[src/rtl/csa_pkg.sv]
// Shared constants and helpers for the carry-select adder.
//   DEFAULT_WIDTH / DEFAULT_BLK : default operand width and carry-select block size
//   nblocks(width, blk)         : number of carry-select blocks, ceil(width / blk)
package csa_pkg;

  localparam int DEFAULT_WIDTH = 4;
  localparam int DEFAULT_BLK   = 2;

  function automatic int nblocks(input int width, input int blk);
    return (width + blk - 1) / blk;
  endfunction

endpackage

[src/rtl/rca_block.sv]
// Ripple-carry adder slice used as the building block of the carry-select adder.
//   a, b : W-bit operand slices
//   ci   : carry in
//   s    : W-bit sum slice
//   co   : carry out of the slice's top bit
module rca_block #(
  parameter int W = 2
) (
  input  logic [W-1:0] a,
  input  logic [W-1:0] b,
  input  logic         ci,
  output logic [W-1:0] s,
  output logic         co
);

  // c[i] is the carry into bit i; c[W] leaves the slice.
  logic [W:0] c;

  // NOTE: combinational blocks use blocking '=' and assign every output first,
  // so the chain evaluates in order and no latch can be inferred.
  always_comb begin
    c    = '0;
    s    = '0;
    c[0] = ci;
    for (int i = 0; i < W; i++) begin
      s[i]   = a[i] ^ b[i] ^ c[i];
      c[i+1] = (a[i] & b[i]) | (c[i] & (a[i] ^ b[i]));
    end
    co = c[W];
  end

endmodule

[src/rtl/carry_select_adder.sv]
// Registered carry-select adder: {cout, sum} = a + b + cin, one cycle of latency.
// Block 0 ripples from cin; each higher block computes its slice for both carry-in
// values and the carry out of the block below picks one. The last block is narrower
// when BLK does not divide WIDTH.
//   clk   : clock, results captured on the rising edge
//   rst_n : asynchronous active-low clear of sum/cout
//   a, b  : WIDTH-bit unsigned operands
//   cin   : carry in
//   sum   : registered WIDTH-bit sum
//   cout  : registered carry out of bit WIDTH-1
module carry_select_adder
  import csa_pkg::*;
#(
  parameter int WIDTH = DEFAULT_WIDTH,
  parameter int BLK   = DEFAULT_BLK
) (
  input  logic             clk,
  input  logic             rst_n,
  input  logic [WIDTH-1:0] a,
  input  logic [WIDTH-1:0] b,
  input  logic             cin,
  output logic [WIDTH-1:0] sum,
  output logic             cout
);

  localparam int NB = nblocks(WIDTH, BLK);

  logic [WIDTH-1:0] sum_c;
  logic [WIDTH-1:0] sum_d, sum_q;
  logic             cout_d, cout_q;

  for (genvar k = 0; k < NB; k++) begin : blk_g
    localparam int LO = k * BLK;
    localparam int HI = ((k + 1) * BLK > WIDTH) ? WIDTH - 1 : (k + 1) * BLK - 1;
    localparam int BW = HI - LO + 1;

    // Selected carry out of this block; feeds the select of block k+1.
    logic co;

    if (k == 0) begin : rip_g
      rca_block #(.W(BW)) u_rca (
        .a  (a[HI:LO]),
        .b  (b[HI:LO]),
        .ci (cin),
        .s  (sum_c[HI:LO]),
        .co (co)
      );
    end else begin : sel_g
      logic [BW-1:0] s0, s1;
      logic          co0, co1;

      rca_block #(.W(BW)) u_rca0 (
        .a  (a[HI:LO]),
        .b  (b[HI:LO]),
        .ci (1'b0),
        .s  (s0),
        .co (co0)
      );

      rca_block #(.W(BW)) u_rca1 (
        .a  (a[HI:LO]),
        .b  (b[HI:LO]),
        .ci (1'b1),
        .s  (s1),
        .co (co1)
      );

      assign sum_c[HI:LO] = blk_g[k-1].co ? s1  : s0;
      assign co           = blk_g[k-1].co ? co1 : co0;
    end
  end

  always_comb begin
    sum_d  = sum_c;
    cout_d = blk_g[NB-1].co;
  end

  // NOTE: clocked state uses non-blocking '<=' so every flop samples pre-edge values.
  always_ff @(posedge clk or negedge rst_n) begin
    if (!rst_n) begin
      sum_q  <= '0;
      cout_q <= 1'b0;
    end else begin
      sum_q  <= sum_d;
      cout_q <= cout_d;
    end
  end

  assign sum  = sum_q;
  assign cout = cout_q;

endmodule

[config.mk]
export PLATFORM = ihp-sg13g2
export DESIGN_NAME = carry_select_adder
export DESIGN_NICKNAME = d
export VERILOG_FILES = /design/src/rtl/csa_pkg.sv /design/src/rtl/rca_block.sv /design/src/rtl/carry_select_adder.sv
export SDC_FILE = /design/constraint.sdc
export NUM_CORES = 1
export LEC_CHECK = 0
export BUFFER_PORTS_ARGS = -buffer_cell sg13g2_buf_2
export CORE_AREA = 22 22 85 88
export CTS_CLUSTER_DIAMETER = 50
export DETAILED_ROUTE_END_ITERATION = 12
export DIE_AREA = 0 0 107 110
export PLACE_DENSITY_LB_ADDON = 0.12
export SLEW_MARGIN = 20
export SYNTH_ARGS = -nofsm -noshare
export SYNTH_HDL_FRONTEND = slang
export SYNTH_SLANG_ARGS = --single-unit
[constraint.sdc]
create_clock -name clk -period 1.73 [get_ports clk]
set_input_delay 0.0865 -clock clk [delete_from_list [all_inputs] [get_ports clk]]
set_output_delay 0.0865 -clock clk [all_outputs]
set_load 0.02 [all_outputs]
==> key figures, run 1 <==
Setup path
  • Setup crit start: b[0]
  • CP Cell Sequence: buf_2 > o21ai_1 > a21oi_2 > o21ai_1 > nand2_1 > xnor2_1
  • Critical-path top delay cell: o21ai_1
  • Worst setup SP type: input port
  • Crit end category: flop
  • Critical path start-end classification: in2reg
  • Worst Path Max Fanout: 5
  • Family with the most delay on the worst path: compound AO/OA/AOI/OAI gates
  • Largest stage delay on the critical path: 0.12 ns
  • Most numerous cell on the critical path: o21ai_1
  • WP buf/inv: 1
  • Worst path required time: 1.75 ns
  • Crit path DAT: 0.69 ns

Layout
  • Share of cells above drive strength 1: 0.413
  • Fin cells: 46
  • Design area: 660 um^2
  • Area Overhead vs Synth: 34.3%
  • Nets: 58
  • Antenna diode count: 0

Global routing
  • Initial antenna violation count: 0
  • Vias in the first global route: 249
  • First-pass GRT wire length: 1600 um
  • Final global-route overflow total: 0
  • Largest net degree at the start of global routing: 6
  • GRT Overall Usage: 0.0134

Clock tree
  • H-tree depth: 1
  • Clock Tree Root: buf_2
  • CTS tree: done
  • Hold_buf cts: 0
  • Post-cts gate resize count: 0
  • Post-CTS Setup Repair Bufs: 0
  • Clock-pin transition on the worst setup and hold timing paths: 0.04 ns
  • Clock sinks: 5
  • CTS Buf Count: 3
  • Clk buf depth: 2

Worst hold path
  • Hold WC Path Type: in2reg
  • HP Start: a[0]
  • Cell count of the worst hold path: 2
  • WHS Endpoint: sum[0]$_DFF_PN0_

Synth
  • Syn_nets: 38
  • Yosys top cell by area: dfrbpq_1
  • Top cells by area, synth: dfrbpq_1 (50%), xnor2_1 (21%), o21ai_1 (9.2%)
  • Synth top area share: 0.498
  • Ys Warns: 1
  • Post-Syn Area: 492 um^2
  • Netlist cell types: 11
  • Sequential area share after synthesis: 0.498
  • Yosys reg bits: 5
  • Synthesized instance count: 27
  • Syn avg cell area: 18.2 um^2

Status
  • Status: finished, final reports clean

Timing
  • TNS Setup: 0 ns
  • Worst Max-Slew Pin Slew: 0.131 ns
  • Setup repair after global routing missed its margin: false
  • Final Max Tran Viols: 0
  • Worst setup margin: 1.06 ns
  • Tcrit/Tclk final: 0.390
  • Period minus WS final: 0.674 ns
  • Achievable frequency: 1480 MHz
  • Final setup viols: 0
  • Pins over their fanout limit: 0
  • Hold Vio Cnt, Final: 0
  • Slew HR: 0.948

Placement
  • Buffers on Ports: 15
  • Routability Congestion: 0.462
  • Placed Instances: 42
  • Dpl hpwl: 925 um
  • Pre-CTS setup slack: 0.909 ns
  • Placed cell area: 628 um^2

Floorplanning
  • Rows: 17
  • Height of the die: 110 um
  • IO Count: 16
  • Core Region: 4040 um^2
  • Area of the die: 11800 um^2
  • Chip width: 107 um
  • Starting density of the core: 0.122
  • Tap Cells: 0

Routing
  • DRT antenna net count: 0
  • Drt drc: 0
  • TritonRoute pass-1 iters: 2
  • Routed len/inst: 23.3 um
  • Via count: 228
  • Via-to-Cell Ratio: 4.96
  • 1st-iter DRT viols: 11
  • WL final: 1070 um

Run
  • # Max-Cap Violations: 0

Pwr
  • PD cells: 461 nW/um^2
  • Leakage power: 211 nW
  • Peak supply drop: 0.000241 V
## cell usage in the layout, fill, tap and decap left out, drive strengths merged
cell type and instances:
buf 18, xnor2 7, o21ai 5, dfrbpq 5, nand2 3, a21oi 2, xor2 1, a21o 1
a22oi 1, nor2 1, or2 1, inv 1
## area by class of cell
class                           instances  area, um^2
Fill cell                             308        3380
Timing Repair Buffer                   15         136
Clock buffer                            3        27.2
Multi-Input combinational cell         22         247
Sequential cell                         5         245
Clock inverter                          1        5.44
## synthesized netlist by cell type, drive strengths merged
cell / instances
a22oi: 1
a21oi: 2
a21o: 1
xor2: 1
dfrbpq: 5
or2: 1
nand2: 3
nor2: 1
xnor2: 7
o21ai: 5
## layer usage
| metal | global-route usage | vias up | wire length [um] | share of wire |
|---|---|---|---|---|
| Metal5 | 0 | - | 0 | 0 |
| Metal4 | 0 | 0 | 0 | 0 |
| Metal3 | 0.0159 | 0 | 402 | 0.37 |
| Metal2 | 0.0404 | 95 | 671 | 0.62 |
| Metal1 | - | 133 | - | - |
## cells by family (layout without fill, tap and decap cells)
group | Yosys count | after routing | share of synthesized area
xor gates and xnor gates | 8 | 8 | 0.236
DFF | 5 | 5 | 0.498
AOI/OAI and AO/OA | 9 | 9 | 0.188
buffers and inverters | 0 | 19 | 0
and+or+nand+nor | 5 | 5 | 0.0775
## registers in the layout (all words and copies together), names as in the netlist
name	count
sum	4
cout	1
## stage by stage
stage          total power, W  hold WS [ns]   util
6_report             0.000304         0.125  0.163
5_1_grt              0.000319         0.135  0.163
4_1_cts              0.000308         0.128  0.163
3_5_place_dp         0.000244         0.278  0.155
3_3_place_gp         0.000245         0.276  0.155
2_1_floorplan        0.000213         0.170      -
## report_power, final
| group | switching [W] | total [W] | internal [W] |
|---|---|---|---|
| registers | 0.00000235 | 0.000180 | 0.000177 |
| clock network | 0.0000271 | 0.0000629 | 0.0000357 |
| logic | 0.0000338 | 0.0000617 | 0.0000279 |
## how the worst max path moves through the flow
stage / end / slack, ns / depth (start not counted)
finish: sum[3]$_DFF_PN0_ / 1.06 / 6
global route: sum[3]$_DFF_PN0_ / 0.99 / 6
CTS: sum[3]$_DFF_PN0_ / 1.06 / 6
detailed placement: sum[3]$_DFF_PN0_ / 0.91 / 6
global placement: sum[3]$_DFF_PN0_ / 0.91 / 6
floorplan: sum[3]$_DFF_PN0_ / 1.07 / 5
(Power assumes the default switching activity.)
==> inputs of run 2 (changes only) <==
Settings changed: ABC_AREA set to 1.
Clock period 1.73 ns to 0.8 ns, I/O delays scaled along.
==> key figures, run 2 <==
Clock tree
  • Hold_buf cts: 0
  • Post-cts gate resize count: 0
  • Clock-pin transition on the worst setup and hold timing paths: 0.04 ns
  • Clk buf depth: 2
  • Post-CTS Setup Repair Bufs: 0
  • Clock sinks: 5
  • CTS tree: done
  • H-tree depth: 1
  • Clock Tree Root: buf_2
  • CTS Buf Count: 3

Status
  • Status: finished, final reports clean

Floorplanning
  • IO Count: 16
  • Area of the die: 11800 um^2
  • Height of the die: 110 um
  • Chip width: 107 um
  • Rows: 17
  • Tap Cells: 0
  • Core Region: 4040 um^2
  • Starting density of the core: 0.120

Setup path
  • Worst setup SP type: input port
  • Critical-path top delay cell: o21ai_1
  • Family with the most delay on the worst path: simple AND/OR/NAND/NOR gates
  • Crit end category: flop
  • WP buf/inv: 1
  • Worst path required time: 0.83 ns
  • Critical path start-end classification: in2reg
  • Largest stage delay on the critical path: 0.13 ns
  • Worst Path Max Fanout: 2
  • Crit path DAT: 0.59 ns
  • CP Cell Sequence: buf_2 > nor2_2 > o21ai_1 > nand2_1 > nand2_2 > nand2_2 > nand2_2 > nand2_1 > nand2_1

Synth
  • Ys Warns: 1
  • Post-synth top cells: nand2_1 (9), dfrbpq_1 (5), xor2_1 (5)
  • Top-count cell post-synth: nand2_1
  • Yosys reg bits: 5
  • Netlist cell types: 11
  • Sequential area share after synthesis: 0.506
  • Yosys top cell by area: dfrbpq_1
  • Syn avg cell area: 16.7 um^2
  • Synth top area share: 0.506
  • Synthesized instance count: 29
  • Top cells by area, synth: dfrbpq_1 (51%), xor2_1 (15%), nand2_1 (13%)
  • Main synth FF type: dfrbpq_1
  • Syn_nets: 40
  • Post-Syn Area: 484 um^2

Layout
  • Max reg flops: 4
  • Fill count: 313
  • Most common library cell in the layout ignoring fill and taps: buf_2
  • Commonest non-fill, non-tap cells in the layout: buf_2 (18), nand2_1 (9), xor2_1 (5), dfrbpq_1 (5), nand2_2 (3)
  • Share of cells above drive strength 1: 0.479
  • Area Overhead vs Synth: 34.8%
  • Antenna diode count: 0
  • Nets: 60

Placement
  • Pre-CTS setup slack: 0.0838 ns
  • Buffers on Ports: 15
  • Routability Congestion: 0.475
  • Dpl hpwl: 887 um

Timing
  • Pins over their fanout limit: 0
  • Worst Max-Slew Pin Slew: 0.144 ns
  • Period minus WS final: 0.565 ns
  • Hold Vio Cnt, Final: 0
  • Setup repair after global routing missed its margin: false
  • Worst setup margin: 0.235 ns
  • TNS Setup: 0 ns
  • Achievable frequency: 1770 MHz
  • Final setup viols: 0
  • Tcrit/Tclk final: 0.706
  • Final Max Tran Viols: 0
  • Slew HR: 0.943

Global routing
  • First-pass GRT wire length: 1420 um
  • Largest net degree at the start of global routing: 6
  • Initial antenna violation count: 0
  • GRT Overall Usage: 0.0128
  • Vias in the first global route: 227
  • Final global-route overflow total: 0

Routing
  • Via count: 210
  • Routed wl Metal4: 0 um
  • WL final: 1000 um
  • TritonRoute pass-1 iters: 2
  • Uppermost layer routed: Metal3
  • Wl on Metal2: 521 um
  • WL Metal3: 481 um
  • DRT antenna net count: 0
  • Via-to-Cell Ratio: 4.38
  • Drt drc: 0
  • Routed len/inst: 20.9 um
  • 1st-iter DRT viols: 9

Pwr
  • Leakage power: 212 nW
  • PD cells: 1010 nW/um^2
  • Tot Pwr: 0.000657 W
  • Peak supply drop: 0.000764 V

Worst hold path
  • Hold WC Path Type: in2reg

Run
  • # Max-Cap Violations: 0
==> run 2: cell types whose count changed in the layout (fill, tap and decap cells not counted), sizes merged <==
cell,change
o21ai,-4
inv,+2
a21oi,-2
a22oi,-1
or2,-1
nand3,+1
nand2,+9
nor2b,+1
xnor2,-6
a21o,-1
xor2,+4
==> run 2: path summary, 6_finish.rpt <==
kind,slack [ns],cells after the start,end,start
min in group asynchronous,0.11,1,sum[1]$_DFF_PN0_,rst_n
worst min-delay path,0.08,3,cout$_DFF_PN0_,a[3]
max in group asynchronous,0.67,1,sum[2]$_DFF_PN0_,rst_n
worst max-delay path,0.24,9,sum[3]$_DFF_PN0_,a[0]
==> run 2: cells by family (layout without fill, tap and decap cells) <==
kind of cell	count (synthesis)	after routing	synth area share
flops	5	5	0.506
xor+xnor	6	6	0.180
simple gates	15	15	0.262
compound gates	1	1	0.0187
buf+inv	2	21	0.0337
==> run 2: tightest hold or removal path: stages <==
cell and delay, ns:
buf_2 0.06, nand2_1 0.03, nand2_1 0.05
==> run 2: layout make-up <==
type	count	area, um^2	share of cell area
clock inverters	1	5.44	0.00833
clock buffers	3	27.2	0.0417
multi-input cells	22	223	0.342
flip-flops and latches	5	245	0.375
repair buffers	15	136	0.208
inverters	2	16.3	0.0250
==> run 2: per-stage QoR <==
stage / area, um^2 / utilization / cells / hold WS [ns]
final: 653 / 0.162 / 48 / 0.0752
after global placement: 621 / 0.154 / 44 / 0.229
after floorplan: 484 / - / 29 / 0.137
after detailed placement: 621 / 0.154 / 44 / 0.230
after global routing: 653 / 0.162 / 48 / 0.0791
after CTS: 653 / 0.162 / 48 / 0.0781
==> run 2: layer usage <==
metal   GRT usage  vias up
Metal1          -      129
Metal2     0.0302       81
Metal3     0.0217        0
Metal4          0        0
Metal5          0        -
==> run 2: power breakdown <==
part / switching [W] / internal (W)
sequential: 0.00000464 / 0.000381
clock: 0.0000645 / 0.0000773
combinational: 0.0000715 / 0.0000578
total: 0.000141 / 0.000516
==> inputs of run 3 (changes only) <==
Settings changed: ABC_AREA 1 to 0.
==> key figures, run 3 (synthesis gave the netlist of run 1 again) <==
Global routing
  • Largest net degree at the start of global routing: 6
  • Final global-route overflow total: 0
  • First-pass GRT wire length: 1600 um
  • Initial antenna violation count: 0
  • Vias in the first global route: 231
  • GRT Overall Usage: 0.0137

Setup path
  • Crit end category: flop
  • Setup crit start: b[1]
  • Worst Path Max Fanout: 3
  • Critical-path top delay cell: buf_1
  • Family with the most delay on the worst path: compound AO/OA/AOI/OAI gates
  • CP Cell Sequence: buf_2 > a22oi_1 > a21oi_2 > buf_1 > a21oi_1 > o21ai_1
  • WP buf/inv: 2
  • Largest stage delay on the critical path: 0.12 ns
  • Crit path DAT: 0.59 ns
  • Critical path start-end classification: in2reg
  • Worst path required time: 0.81 ns
  • Worst setup SP type: input port

Layout
  • Most common library cell in the layout ignoring fill and taps: buf_2
  • Area Overhead vs Synth: 37.3%
  • Fill count: 306
  • Antenna diode count: 0
  • Commonest non-fill, non-tap cells in the layout: buf_2 (18), xnor2_1 (7), o21ai_1 (5), dfrbpq_1 (5), nand2_1 (3)
  • Max reg flops: 4
  • Nets: 60
  • Finished Core Util: 0.167
  • Share of cells above drive strength 1: 0.396

Routing
  • WL Metal3: 394 um
  • Via count: 228
  • 1st-iter DRT viols: 10
  • Drt drc: 0
  • WL final: 1060 um
  • Routed wl Metal4: 0 um
  • TritonRoute pass-1 iters: 4
  • Via-to-Cell Ratio: 4.75
  • DRT antenna net count: 0
  • Wl on Metal2: 665 um
  • Routed len/inst: 22.1 um

Timing
  • Hold Vio Cnt, Final: 0
  • Pins over their fanout limit: 0
  • Worst Max-Slew Pin Slew: 0.108 ns
  • Achievable frequency: 1730 MHz
  • Period minus WS final: 0.579 ns
  • Final Max Tran Viols: 0
  • Tcrit/Tclk final: 0.724
  • Slew HR: 0.957
  • Final setup viols: 0
  • TNS Setup: 0 ns
  • Setup repair after global routing missed its margin: false

Floorplanning
  • Height of the die: 110 um
  • Core Region: 4040 um^2
  • Area of the die: 11800 um^2
  • Tap Cells: 0
  • Rows: 17
  • IO Count: 16
  • Starting density of the core: 0.122
  • Chip width: 107 um

Clock tree
  • Post-cts gate resize count: 0
  • Clock Tree Root: buf_2
  • Clock sinks: 5
  • CTS tree: done
  • Clock-pin transition on the worst setup and hold timing paths: 0.04 ns
  • Clk buf depth: 2
  • Hold_buf cts: 0
  • H-tree depth: 1
  • CTS Buf Count: 3
  • Post-CTS Setup Repair Bufs: 0

Placement
  • Routability Congestion: 0.462
  • Buffers on Ports: 15

Pwr
  • Peak supply drop: 0.000677 V
  • PD cells: 979 nW/um^2
  • Leakage power: 211 nW
  • Sw Ratio: 0.208
  • Clock power share: 0.205
  • Internal: 0.000523 W
  • Comb power frac: 0.206
  • Flop pwr share: 0.588
  • Psw: 0.000138 W

Worst hold path
  • Cell count of the worst hold path: 2
  • Hold WC Path Type: in2reg
  • HP Start: a[0]
  • WHS Endpoint: sum[0]$_DFF_PN0_

Status
  • Status: finished, final reports clean

Run
  • # Max-Cap Violations: 0
## run 3: worst max-delay path by stage
stage                                   to  slack, ns  cells after the start
final                       cout$_DFF_PN0_       0.22                      6
after global routing        cout$_DFF_PN0_       0.15                      6
after CTS                   cout$_DFF_PN0_       0.21                      6
after detailed placement    cout$_DFF_PN0_       0.06                      6
after global placement      cout$_DFF_PN0_       0.06                      6
after floorplan           sum[3]$_DFF_PN0_       0.19                      5
## run 3: metal layers
layer,global-route usage,part of all wire,vias to the layer above
Metal1,-,-,137
Metal2,0.0396,0.63,91
Metal3,0.0175,0.37,0
Metal4,0,0,0
Metal5,0,0,-
## run 3: power groups by stage
stage                     Clock, W  Sequential, W  Combinational [W]
after CTS                 0.000139       0.000389           0.000141
after global placement           0       0.000393           0.000141
after floorplan                  0       0.000417          0.0000429
final                     0.000136       0.000389           0.000136
after detailed placement         0       0.000392           0.000141
after global routing      0.000151       0.000392           0.000152
## run 3: cell type report
class	count	area (um^2)	area share
Timing Repair Buffer	17	151	0.223
Clock inverter	1	5.44	0.00806
Multi-Input combinational cell	22	247	0.366
Clock buffer	3	27.2	0.0403
Sequential cell	5	245	0.363
## run 3: per-stage QoR
| step | hold WS (ns) | total power, W | cells | cell area, um^2 | setup WS [ns] |
|---|---|---|---|---|---|
| finish | 0.0775 | 0.000661 | 48 | 675 | 0.221 |
| global route | 0.0844 | 0.000695 | 48 | 675 | 0.148 |
| CTS | 0.0802 | 0.000669 | 48 | 675 | 0.205 |
| detailed placement | 0.228 | 0.000533 | 44 | 642 | 0.0568 |
| global placement | 0.225 | 0.000533 | 44 | 642 | 0.0622 |
| floorplan | 0.124 | 0.000460 | 27 | 492 | 0.187 |
